$ cat src/rtl/conv_ctrl_pkg.sv
// Shared constants for the convolution command controller: widths, opcodes,
// state encoding and the command/status word bit positions.
package conv_ctrl_pkg;

  localparam int unsigned NB_GPIO  = 32;
  localparam int unsigned NB_DATA  = 8;
  localparam int unsigned NB_IMAGE = 10;
  localparam int unsigned NB_STEP  = 16;
  localparam int unsigned NB_BLK   = 4;
  localparam int unsigned NB_OP    = 3;
  localparam int unsigned NB_STATE = 2;

  // Command word layout
  localparam int unsigned CMD_TOGGLE_BIT = 31;
  localparam int unsigned CMD_OP_MSB     = 30;
  localparam int unsigned CMD_OP_LSB     = 28;

  // Status word layout
  localparam int unsigned ST_ACK_BIT    = 31;
  localparam int unsigned ST_STATE_MSB  = 30;
  localparam int unsigned ST_STATE_LSB  = 29;
  localparam int unsigned ST_ERR_BIT    = 28;
  localparam int unsigned ST_BLK_MSB    = 27;
  localparam int unsigned ST_BLK_LSB    = 24;
  localparam int unsigned ST_PAD_WIDTH  = ST_BLK_LSB - NB_STEP;

  // Opcodes
  localparam logic [NB_OP-1:0] OP_NOP       = 3'd0;
  localparam logic [NB_OP-1:0] OP_SOFT_RST  = 3'd1;
  localparam logic [NB_OP-1:0] OP_SET_LEN   = 3'd2;
  localparam logic [NB_OP-1:0] OP_LOAD_DATA = 3'd3;
  localparam logic [NB_OP-1:0] OP_END_LOAD  = 3'd4;
  localparam logic [NB_OP-1:0] OP_START     = 3'd5;
  localparam logic [NB_OP-1:0] OP_STEP      = 3'd6;
  localparam logic [NB_OP-1:0] OP_CLR_ERR   = 3'd7;

  // Controller states
  localparam logic [NB_STATE-1:0] S_IDLE = 2'd0;
  localparam logic [NB_STATE-1:0] S_LOAD = 2'd1;
  localparam logic [NB_STATE-1:0] S_RUN  = 2'd2;
  localparam logic [NB_STATE-1:0] S_DONE = 2'd3;

  // Assemble the host-visible status word
  function automatic logic [NB_GPIO-1:0] pack_status(
    input logic                ack,
    input logic [NB_STATE-1:0] state,
    input logic                err,
    input logic [NB_BLK-1:0]   blk,
    input logic [NB_STEP-1:0]  step
  );
    return {ack, state, err, blk, {ST_PAD_WIDTH{1'b0}}, step};
  endfunction

endpackage

$ cat src/rtl/conv_cmd_ctrl_toggle_detect.sv
// Registers the host command fields and raises a one-cycle new-command strobe
// when the registered toggle disagrees with the controller's ack.
module cmd_toggle_detect
  import conv_ctrl_pkg::*;
(
  input  logic                i_CLK,
  input  logic                i_reset,
  input  logic                i_toggle,
  input  logic [NB_OP-1:0]    i_opcode,
  input  logic [NB_IMAGE-1:0] i_payload,
  input  logic                i_ack,
  output logic [NB_OP-1:0]    o_opcode,
  output logic [NB_IMAGE-1:0] o_payload,
  output logic                o_new
);

  logic                toggle_q;
  logic [NB_OP-1:0]    opcode_q;
  logic [NB_IMAGE-1:0] payload_q;
  logic                new_q;
  logic                new_d;

  // The strobe is suppressed for the cycle after it fires, because ack only
  // flips on the edge that ends the decode cycle.
  always_comb begin
    new_d = (toggle_q != i_ack) && !new_q;
  end

  // Input register and strobe register
  always_ff @(posedge i_CLK or negedge i_reset) begin
    if (!i_reset) begin
      toggle_q  <= 1'b0;
      opcode_q  <= '0;
      payload_q <= '0;
      new_q     <= 1'b0;
    end else begin
      toggle_q  <= i_toggle;
      opcode_q  <= i_opcode;
      payload_q <= i_payload;
      new_q     <= new_d;
    end
  end

  assign o_opcode  = opcode_q;
  assign o_payload = payload_q;
  assign o_new     = new_q;

endmodule

$ cat src/rtl/conv_cmd_ctrl.sv
// Host command controller for the convolution address FSM: decodes toggled
// GPIO commands into load/SoP/valid/length controls and reports status.
module conv_cmd_ctrl
  import conv_ctrl_pkg::*;
(
  input  logic                i_CLK,
  input  logic                i_reset,
  input  logic [NB_GPIO-1:0]  i_gpio_cmd,
  output logic [NB_GPIO-1:0]  o_gpio_status,
  output logic                o_load,
  output logic                o_SoP,
  output logic                o_valid,
  output logic [NB_DATA-1:0]  o_data,
  output logic [NB_IMAGE-1:0] o_imgLength,
  input  logic                i_EoP,
  input  logic                i_changeBlock
);

  logic [NB_OP-1:0]    cmd_op;
  logic [NB_IMAGE-1:0] cmd_pay;
  logic                cmd_new;
  logic                unused_cmd_bits;

  logic [NB_STATE-1:0] state_q, state_d;
  logic                ack_q,   ack_d;
  logic                err_q,   err_d;
  logic                load_q,  load_d;
  logic                valid_q, valid_d;
  logic                sop_q,   sop_d;
  logic [NB_DATA-1:0]  data_q,  data_d;
  logic [NB_IMAGE-1:0] len_q,   len_d;
  logic [NB_STEP-1:0]  step_q,  step_d;
  logic [NB_BLK-1:0]   blk_q,   blk_d;

  assign unused_cmd_bits = ^i_gpio_cmd[CMD_OP_LSB-1:NB_IMAGE];

  cmd_toggle_detect u_detect (
    .i_CLK     (i_CLK),
    .i_reset   (i_reset),
    .i_toggle  (i_gpio_cmd[CMD_TOGGLE_BIT]),
    .i_opcode  (i_gpio_cmd[CMD_OP_MSB:CMD_OP_LSB]),
    .i_payload (i_gpio_cmd[NB_IMAGE-1:0]),
    .i_ack     (ack_q),
    .o_opcode  (cmd_op),
    .o_payload (cmd_pay),
    .o_new     (cmd_new)
  );

  // Next-state: Fsmv events first, then the decoded command (SOFT_RST wins)
  always_comb begin
    state_d = state_q;
    ack_d   = ack_q;
    err_d   = err_q;
    load_d  = load_q;
    valid_d = 1'b0;
    sop_d   = 1'b0;
    data_d  = data_q;
    len_d   = len_q;
    step_d  = step_q;
    blk_d   = blk_q;

    if (state_q == S_RUN) begin
      if (i_changeBlock) blk_d = NB_BLK'(blk_q + 1'b1);
      if (i_EoP)         state_d = S_DONE;
    end

    if (cmd_new) begin
      ack_d = ~ack_q;
      case (cmd_op)
        OP_NOP: ;
        OP_SOFT_RST: begin
          state_d = S_IDLE;
          load_d  = 1'b0;
          step_d  = '0;
          blk_d   = '0;
        end
        OP_SET_LEN: begin
          if ((state_q == S_IDLE || state_q == S_DONE) && cmd_pay != '0)
            len_d = cmd_pay;
          else
            err_d = 1'b1;
        end
        OP_LOAD_DATA: begin
          if (state_q != S_RUN) begin
            state_d = S_LOAD;
            load_d  = 1'b1;
            data_d  = cmd_pay[NB_DATA-1:0];
            valid_d = 1'b1;
          end else begin
            err_d = 1'b1;
          end
        end
        OP_END_LOAD: begin
          if (state_q == S_LOAD) begin
            state_d = S_IDLE;
            load_d  = 1'b0;
          end else begin
            err_d = 1'b1;
          end
        end
        OP_START: begin
          if ((state_q == S_IDLE || state_q == S_DONE) && len_q != '0) begin
            state_d = S_RUN;
            sop_d   = 1'b1;
            step_d  = '0;
            blk_d   = '0;
          end else begin
            err_d = 1'b1;
          end
        end
        OP_STEP: begin
          if (state_q == S_RUN) begin
            valid_d = 1'b1;
            step_d  = NB_STEP'(step_q + 1'b1);
          end else begin
            err_d = 1'b1;
          end
        end
        OP_CLR_ERR: err_d = 1'b0;
        default:    err_d = 1'b1;
      endcase
    end
  end

  // State and output registers
  always_ff @(posedge i_CLK or negedge i_reset) begin
    if (!i_reset) begin
      state_q <= S_IDLE;
      ack_q   <= 1'b0;
      err_q   <= 1'b0;
      load_q  <= 1'b0;
      valid_q <= 1'b0;
      sop_q   <= 1'b0;
      data_q  <= '0;
      len_q   <= '0;
      step_q  <= '0;
      blk_q   <= '0;
    end else begin
      state_q <= state_d;
      ack_q   <= ack_d;
      err_q   <= err_d;
      load_q  <= load_d;
      valid_q <= valid_d;
      sop_q   <= sop_d;
      data_q  <= data_d;
      len_q   <= len_d;
      step_q  <= step_d;
      blk_q   <= blk_d;
    end
  end

  assign o_gpio_status = pack_status(ack_q, state_q, err_q, blk_q, step_q);
  assign o_load        = load_q;
  assign o_SoP         = sop_q;
  assign o_valid       = valid_q;
  assign o_data        = data_q;
  assign o_imgLength   = len_q;

endmodule
$ cat config.mk
export PLATFORM = ihp-sg13g2
export DESIGN_NAME = conv_cmd_ctrl
export DESIGN_NICKNAME = d
export VERILOG_FILES = /design/src/rtl/conv_ctrl_pkg.sv /design/src/rtl/conv_cmd_ctrl_toggle_detect.sv /design/src/rtl/conv_cmd_ctrl.sv
export SDC_FILE = /design/constraint.sdc
export NUM_CORES = 1
export LEC_CHECK = 0
export BUFFER_PORTS_ARGS = -buffer_cell sg13g2_buf_2
export CAP_MARGIN = 20
export CORE_MARGIN = 35
export CORE_UTILIZATION = 50
export DETAILED_ROUTE_END_ITERATION = 7
export PLACE_DENSITY = 0.81
export SLEW_MARGIN = 20
export SYNTH_ARGS = -nofsm -noshare
export SYNTH_HDL_FRONTEND = slang
export SYNTH_SLANG_ARGS = --single-unit
$ cat constraint.sdc
create_clock -name i_CLK -period 2.2 [get_ports i_CLK]
set_clock_uncertainty 0.15 [all_clocks]
set_input_delay 0.22 -clock i_CLK [delete_from_list [all_inputs] [get_ports i_CLK]]
set_output_delay 0.22 -clock i_CLK [all_outputs]
set_load 0.05 [all_outputs]
==> impl_metrics.yaml, run 1 <==
timing:
  slew_headroom_pct: 82.71
  tightest_slew_ps: 433.6
  drv_fanout: 1
  min_period_ps: 1587
  hold_viol_final: 0
  setup_viol: 0
  rsz0062_at_grt: "no"
  period_share_pct: 72.12
  maxSlewViolCount: 0
  finalSetupTns_ps: 0
  fmax_ghz: 0.6303
clock_network:
  cts_hold_buf: 17
  ctsResizeCount: 0
  cts_max_level: 4
  cts_buffers: 17
  clk_path_buf_depth: 2
  clk_pin_slew_ps: 30
  cts_tree: "built"
  cts_setup_buffers: 0
  cts_sinks: 60
  cts-root-buf: "buf_4"
  clk_latency_ps: 330
detailed_routing:
  dr.pass1.iters: 4
  ant_nets: 0
  routedWlPerCell_um: 28.90
  viasPerCell: 5.989
  via_count: 2162
  drtIter0Drc: 152
  post-route-drc-count: 0
  wl_metal3_mm: 4.579
  wl_metal4_um: 280
  wl_mm: 10.43
  wl_metal2_mm: 5.572
pwr:
  leakage_nw: 243.3
  vdd_drop_max_mv: 4.714
  p_per_area_mw_per_mm2: 602.1
critical_path:
  worst_ep_arrival_time_ps: 1640
  critical_path_required_ps: 2260
  start_kind: "flop"
  end_kind: "flop"
  cpPeakStageDelay_ps: 220
  crit_fanout: 8
  path_delay_family: "simple AND/OR/NAND/NOR gates"
  cp_common_cell: "buf_1"
  crit_type: "flop to flop"
  path_buf_inv: 2
  slowest_stage: "xnor2_1"
  cp_cell_sequence: "buf_1 -> xnor2_1 -> nand4_1 -> or2_1 -> buf_1 -> mux2_1"
synth:
  yosys_warnings: 1
  synth_top_area_cell: "dfrbpq_1"
  synth.distinct_cells: 31
  ys.flop_type: "dfrbpq_1"
  yosysMostFrequentCell: "dfrbpq_1"
  synthCells: 256
  synth_area_per_cell_um2: 19.14
  synthesis.area_mm2: 0.004899
  ys_seq_area_share_pct: 60.00
  synthTopCellsByCount: "dfrbpq_1, a21oi_1, mux2_1"
  ys_ff_latch: 60
  synth_top_area_share_pct: 60.00
  netlist_top_cells_area: "dfrbpq_1, mux2_1, a21oi_1"
final_layout:
  nets: 395
  diodes: 0
  drive_gt1_share_pct: 23.82
  instances_no_fill: 361
  fillers: 446
  multi_input_area_mm2: 0.001722
  syn2layout_area_growth_pct: 26.33
  seqCellArea_mm2: 0.002939
grt:
  grt_start_max_net_pins: 17
  overflow: 0
  first_global_vias: 2150
  antenna_found_initial: 0
  grtUsageTotal_pct: 4.969
  grt_pass1_wl_mm: 15.35
status:
  outcome: "complete, but fails checks"
  violations: "max-fanout violations"
placed_design:
  place.gp.congestion: 0.5328
  placed_cells: 323
  io_buffers: 62
  hpwlAfterDp_mm: 7.867
die:
  die_x_um: 169.0
  tap_cells: 0
  dieHeight_um: 169.0
  num_rows: 25
  num_io_pins: 89
  start_util_pct: 52.43
  coreArea_mm2: 0.009344
  dieArea_mm2: 0.02856
min_path:
  hold_path.class: "flop to flop"
run:
  cap_violations: 0
## through the flow
step                power, mW  cell area (um^2)  utilization (%)  hold WS, ps  setup WS, ps
finish                  3.726              6189            66.23        145.7         613.4
detailed placement      2.877              5498            58.84        137.6         634.5
floorplan               2.571              4950                -        102.2         741.1
CTS                     3.760              6189            66.23        148.8         609.4
global route            3.873              6189            66.23        163.2         499.6
global placement        2.858              5498            58.84        135.4         678.6
## kinds of logic after synthesis
group                  count (synthesis)  share of synthesized area (%)
flip-flops                            60                          60.00
other                                  1                         0.1482
AO/OA/AOI/OAI                         46                          9.072
buffers and inverters                 35                          4.704
multiplexers                          21                          7.778
XOR/XNOR                               7                          2.074
AND/OR/NAND/NOR                       86                          16.22
## placed cells by master, fill, tap and decap left out, types with 4 or more instances in the layout
master	synthesis	final
or2_1	4	4
buf_1	14	15
xnor2_1	4	4
a21oi_1	21	21
nor2_1	17	17
mux2_1	21	21
nand3_1	10	10
nor3_1	8	8
o21ai_1	17	17
nand4_1	12	12
buf_2	4	62
tielo	1	8
buf_8	0	16
nand2_1	13	13
dlygate4sd3_1	0	17
dfrbpq_1	60	60
nor4_1	5	5
inv_1	17	21
## path summary, 6_finish.rpt
check | from | end | slack, ps | depth (start not counted)
max reg2reg | state_q[1]$_DFF_PN0_ | o_imgLength[6]$_DFFE_PN0P_ | 610 | 6
max in group asynchronous | i_reset | state_q[1]$_DFF_PN0_ | 940 | 5
min in group asynchronous | i_reset | u_detect.o_payload[0]$_DFF_PN0_ | 340 | 2
max | state_q[1]$_DFF_PN0_ | o_imgLength[6]$_DFFE_PN0P_ | 610 | 6
min | ack_q$_DFFE_PN0P_ | ack_q$_DFFE_PN0P_ | 150 | 1
min reg2reg | ack_q$_DFFE_PN0P_ | ack_q$_DFFE_PN0P_ | 150 | 1
## sequential cells by signal, indices dropped and copies added (netlist names)
signal	count
u_detect.o_payload	10
o_imgLength	10
u_detect.toggle_q	1
u_detect.o_opcode	3
u_detect.o_new	1
o_data	8
state_q	2
err_q	1
o_load	1
blk_q	4
o_SoP	1
ack_q	1
step_q	16
o_valid	1
## power breakdown
group          internal [mW]  total [mW]  switching [mW]
Combinational          0.312       0.942           0.631
Clock                  0.552       0.852           0.300
Sequential              1.81        1.93           0.124
## metal layers
layer,global-route usage (%),vias up,part of all wire (%)
Metal1,-,1142,-
Metal2,12.88,965,53
Metal3,7.562,55,44
Metal5,0,-,0
Metal4,0,0,2.7
## layout make-up
cell class	instances	area share, %
clock buffer	17	6.332
clock inverter	4	0.3518
inverter	17	1.495
multi-input combinational	160	27.82
sequential	60	47.49
tie	8	0.9381
timing repair buffer	95	15.57
No activity file was read; power rests on OpenSTA's default activity.
==> inputs of run 2 (changes only) <==
--- a/config.mk
+++ b/config.mk
@@ -8,9 +8,9 @@
 export BUFFER_PORTS_ARGS = -buffer_cell sg13g2_buf_2
 export CAP_MARGIN = 20
 export CORE_MARGIN = 35
-export CORE_UTILIZATION = 50
+export CORE_UTILIZATION = 47
 export DETAILED_ROUTE_END_ITERATION = 7
-export PLACE_DENSITY = 0.81
+export PLACE_DENSITY = 0.8
 export SLEW_MARGIN = 20
 export SYNTH_ARGS = -nofsm -noshare
 export SYNTH_HDL_FRONTEND = slang
==> constraint.sdc (replaced) <==
create_clock -name i_CLK -period 1.4 [get_ports i_CLK]
set_clock_uncertainty 0.15 [all_clocks]
set_input_delay 0.14 -clock i_CLK [delete_from_list [all_inputs] [get_ports i_CLK]]
set_output_delay 0.14 -clock i_CLK [all_outputs]
set_load 0.05 [all_outputs]
==> run 2 against run 1 <==
  * The run still ends with max-fanout violations unresolved
  * Flip-flop and latch count unchanged
  * Clock-buffer cell count up 10
  * Combinational power rose by 63%
  * Global-route usage shrank 0.14 points
  * Hold slack lost 26 ps
  * Highest routed layer unchanged
==> impl_metrics.yaml, run 2 (same netlist as run 1, synthesis figures left out) <==
detailed_routing:
  wl_mm: 10.50
  routedWlPerCell_um: 27.14
  post-route-drc-count: 0
  wl_metal3_mm: 4.984
  via_count: 2183
  drtIter0Drc: 115
  wl_metal4_um: 206
  ant_nets: 0
  wl_metal2_mm: 5.311
  dr.pass1.iters: 4
  viasPerCell: 5.641
timing:
  finalSetupTns_ps: 0
  min_period_ps: 1334
  hold_ws_ps: 119.6
  finalWorstSetupSlack_ps: 66.45
  period_share_pct: 95.25
  slew_headroom_pct: 89.75
  fmax_ghz: 0.7499
  tightest_slew_ps: 257.1
  hold_viol_final: 0
  maxSlewViolCount: 0
  drv_fanout: 1
  setup_viol: 0
grt:
  grt_start_max_net_pins: 17
  busiest_layer: "Metal2"
  grt_util_metal4_pct: 0.2276
  overflow: 0
  grtUsageTotal_pct: 4.834
  grt_pass1_wl_mm: 15.31
  grtUsagemetal2_pct: 11.11
  antenna_found_initial: 0
  metal3_usage_pct: 8.299
  first_global_vias: 2256
critical_path:
  cpPeakStageDelay_ps: 210
  worst_ep_arrival_time_ps: 1400
  slowest_stage: "nor4_1"
  path_delay_family: "simple AND/OR/NAND/NOR gates"
  cp_cell_sequence: "nor4_1 -> nand3_1 -> nand4_1 -> or2_1 -> buf_1 -> mux2_1"
  crit_type: "flop to flop"
  start_kind: "flop"
  path_buf_inv: 1
  end_kind: "flop"
  crit_fanout: 4
  critical_path_required_ps: 1470
clock_network:
  cts-root-buf: "buf_4"
  clk_pin_slew_ps: 30
  cts_max_level: 4
  cts_buffers: 17
  clk_path_buf_depth: 2
  clk_latency_ps: 330
  cts_sinks: 60
  cts_tree: "built"
pwr:
  vdd_drop_max_mv: 8.422
  p_per_area_mw_per_mm2: 934.0
  power.internal_mw: 4.320
  pwr-share-seq_pct: 50.4
  power_mw: 6.030
  switching_share_pct: 28.36
  clock_power_share_pct: 24.1
  leakage_nw: 270.9
  p_sw_mw: 1.710
  combPwrFrac_pct: 25.5
die:
  start_util_pct: 48.98
  num_io_pins: 89
  coreArea_mm2: 0.01000
  tap_cells: 0
  dieHeight_um: 172.1
  die_x_um: 172.1
  dieArea_mm2: 0.02962
  num_rows: 26
placed_design:
  hpwlAfterDp_mm: 8.115
  io_buffers: 62
  place.gp.congestion: 0.5419
  pre_cts_slack_ps: 79.95
final_layout:
  largest_reg_flops: 16
  nets: 411
  postLayoutCoreUtil_pct: 64.55
  multi_input_area_mm2: 0.001738
  diodes: 0
  final_common_cell: "buf_2"
  largest_register: "step_q"
  drive_gt1_share_pct: 26.10
  final_cell_mix: "buf_2, dfrbpq_1, buf_1"
  seqCellArea_mm2: 0.002954
  syn2layout_area_growth_pct: 31.78
  fillers: 470
min_path:
  hold_path.class: "input pin to flop"
status:
  outcome: "complete, but fails checks"
  violations: "max-fanout violations"
run:
  cap_violations: 0
run 2: cell count changes in the layout (fill, tap and decap cells not counted), sizes merged:
cell / previous run / this run
buf: 95 / 121
run 2: power groups by stage:
| stage | clock network, mW | registers [mW] | logic, mW |
|---|---|---|---|
| 4_1_cts | 1.48 | 3.04 | 1.56 |
| 5_1_grt | 1.56 | 3.08 | 1.65 |
| 3_3_place_gp | 0 | 3.04 | 1.50 |
| 2_1_floorplan | 0 | 3.55 | 0.492 |
| 3_5_place_dp | 0 | 3.06 | 1.52 |
| 6_report | 1.45 | 3.04 | 1.54 |
run 2: metal layers:
metal   part of all wire [%]  up-vias
Metal1                     -     1183
Metal5                     0        -
Metal2                    51      955
Metal4                   2.0        0
Metal3                    47       45
run 2: final timing paths:
path,depth (start not counted),start,end,slack (ps)
max reg2reg,6,u_detect.o_payload[8]$_DFF_PN0_,o_imgLength[3]$_DFFE_PN0P_,70
min,2,i_gpio_cmd[7],u_detect.o_payload[7]$_DFF_PN0_,120
max,6,u_detect.o_payload[8]$_DFF_PN0_,o_imgLength[3]$_DFFE_PN0P_,70
min reg2reg,1,ack_q$_DFFE_PN0P_,ack_q$_DFFE_PN0P_,140
max in group asynchronous,4,i_reset,step_q[0]$_DFFE_PN0P_,440
min in group asynchronous,2,i_reset,u_detect.o_payload[1]$_DFF_PN0_,290
run 2: area by class of cell:
class                      count  share of cell area (%)
multi-input combinational    160                   26.93
tie                            8                  0.8994
clock inverter                 4                  0.3373
timing repair buffer         111                   17.45
inverter                      17                   1.433
sequential                    60                   45.76
clock buffer                  27                   7.195
run 2: through the flow:
stage	instance area, um^2	std cells
floorplan	4964	263
global placement	5668	338
detailed placement	5668	338
CTS	6432	386
global route	6456	387
finish	6456	387
run 2: repair_timing:
action	in CTS	in global routing
setup endpoints to repair	0	2
gates resized for setup	0	2
setup buffers	0	1
hold endpoints to repair	23	0
hold buffers	17	0
==> inputs of run 3 (changes only) <==
--- a/config.mk
+++ b/config.mk
@@ -11,6 +11,7 @@
 export CORE_UTILIZATION = 47
 export DETAILED_ROUTE_END_ITERATION = 7
 export PLACE_DENSITY = 0.8
+export REMOVE_ABC_BUFFERS = 1
 export SLEW_MARGIN = 20
 export SYNTH_ARGS = -nofsm -noshare
 export SYNTH_HDL_FRONTEND = slang
==> run 3 against run 2 <==
  * Critical path type unchanged
  * Largest cell class unchanged
  * Wire length rose by 2.3%
  * Clock power fell by 8%
  * Largest power group unchanged
  * Setup slack improved by 8.4 ps
  * Total power fell by 2.1%
  * The flow still finishes with violations (max-fanout violations)
  * Final area fell by 0.73%
==> impl_metrics.yaml, run 3 (same netlist as run 1, synthesis figures left out) <==
timing:
  drv_fanout: 1
  hold_ws_ps: 120.6
  maxSlewViolCount: 0
  min_period_ps: 1325
  setup_viol: 0
  fmax_ghz: 0.7547
  slew_headroom_pct: 89.06
  period_share_pct: 94.65
  rsz0062_at_grt: "no"
  tightest_slew_ps: 274.2
  hold_viol_final: 0
final_layout:
  seqCellArea_mm2: 0.002939
  largest_reg_flops: 16
  largest_register: "step_q"
  syn2layout_area_growth_pct: 30.81
  fillers: 496
  final_common_cell: "buf_2"
  multi_input_area_mm2: 0.001724
  drive_gt1_share_pct: 23.90
  postLayoutCoreUtil_pct: 64.08
  nets: 419
  instances_no_fill: 385
  diodes: 0
  final_cell_mix: "buf_2, dfrbpq_1, buf_1"
  fin_area_mm2: 0.006408
clock_network:
  clk_path_buf_depth: 2
  cts_buffers: 17
  cts_tree: "built"
  cts_max_level: 4
  clk_latency_ps: 330
  cts_sinks: 60
  clk_pin_slew_ps: 30
  cts-root-buf: "buf_4"
critical_path:
  critical_path_required_ps: 1470
  end_kind: "flop"
  worst_ep_arrival_time_ps: 1390
  crit_fanout: 4
  start_kind: "flop"
  crit_type: "flop to flop"
die:
  coreArea_mm2: 0.01000
  num_io_pins: 89
  dieHeight_um: 172.1
  tap_cells: 0
  dieArea_mm2: 0.02962
  num_rows: 26
  die_x_um: 172.1
  start_util_pct: 48.98
pwr:
  power_mw: 5.901
  vdd_drop_max_mv: 7.636
  leakage_nw: 269.9
  p_per_area_mw_per_mm2: 920.8
grt:
  grt_pass1_wl_mm: 15.90
  grtUsageTotal_pct: 5.035
  grt_start_max_net_pins: 17
  antenna_found_initial: 0
  first_global_vias: 2226
  overflow: 0
placed_design:
  place.gp.congestion: 0.5396
  placed_cells: 343
  hpwlAfterDp_mm: 8.304
  io_buffers: 62
  dpl_cell_area_mm2: 0.005677
detailed_routing:
  post-route-drc-count: 0
  viasPerCell: 5.652
  routedWlPerCell_um: 27.92
  via_count: 2176
  ant_nets: 0
  drtIter0Drc: 90
  wl_mm: 10.75
  dr.pass1.iters: 4
run:
  cap_violations: 0
status:
  outcome: "complete, but fails checks"
  violations: "max-fanout violations"
min_path:
  hold_path.class: "input pin to flop"
## run 3: cell types whose count changed in the layout (fill, tap and decap cells not counted), moves of 2 or more
cell      change
buf_1         -2
dfrbpq_2      -8
dfrbpq_1      +8
buf_4         +2
## run 3: final timing paths
path                                       start  slack (ps)  depth (start not counted)                              end
max                        step_q[5]$_DFFE_PN0P_          70                          6           step_q[14]$_DFFE_PN0P_
min                                i_gpio_cmd[9]         120                          2  u_detect.o_payload[9]$_DFF_PN0_
max reg2reg                step_q[5]$_DFFE_PN0P_          70                          6           step_q[14]$_DFFE_PN0P_
min reg2reg                    ack_q$_DFFE_PN0P_         140                          1                ack_q$_DFFE_PN0P_
max in group asynchronous                i_reset         350                          4  u_detect.o_payload[7]$_DFF_PN0_
min in group asynchronous                i_reset         340                          3       o_imgLength[2]$_DFFE_PN0P_
## run 3: critical path: stages (launching register included)
cell	delay [ps]
dfrbpq_1	210
nand4_1	220
nor4_2	220
buf_1	140
a21oi_1	70
nor3_1	120
o21ai_1	80
## run 3: cell type report
cell class | instances | share of cell area [%]
clock inverters | 4 | 0.3398
clock buffers | 17 | 6.116
inverters | 17 | 1.444
repair buffers | 119 | 18.43
multi-input cells | 160 | 26.90
flip-flops and latches | 60 | 45.87
tie cells | 8 | 0.9060
## run 3: power by group
group | switching (mW) | internal [mW]
Sequential | 0.180 | 2.84
Combinational | 1.01 | 0.531
Clock | 0.470 | 0.867
## run 3: timing repair
action,in CTS,in global routing
hold buffers,17,0
endpoints found under the hold margin,23,0
setup endpoints to repair,0,16
gates resized for setup,0,1
setup buffers,0,4
## run 3: metal layers
metal   global-route usage, %  wire length [um]  vias to the layer above
Metal5                      0                 0                        -
Metal3                  8.466              4993                       34
Metal1                      -                 -                     1186
Metal4                      0               164                        0
Metal2                  12.03              5589                      956
## run 3: through the flow
stage          setup WS (ps)  TNS (ps)
3_3_place_gp           95.22         0
5_1_grt                3.861         0
3_5_place_dp           53.42         0
6_report               74.88         0
4_1_cts                26.29         0
2_1_floorplan         -61.59    -859.8
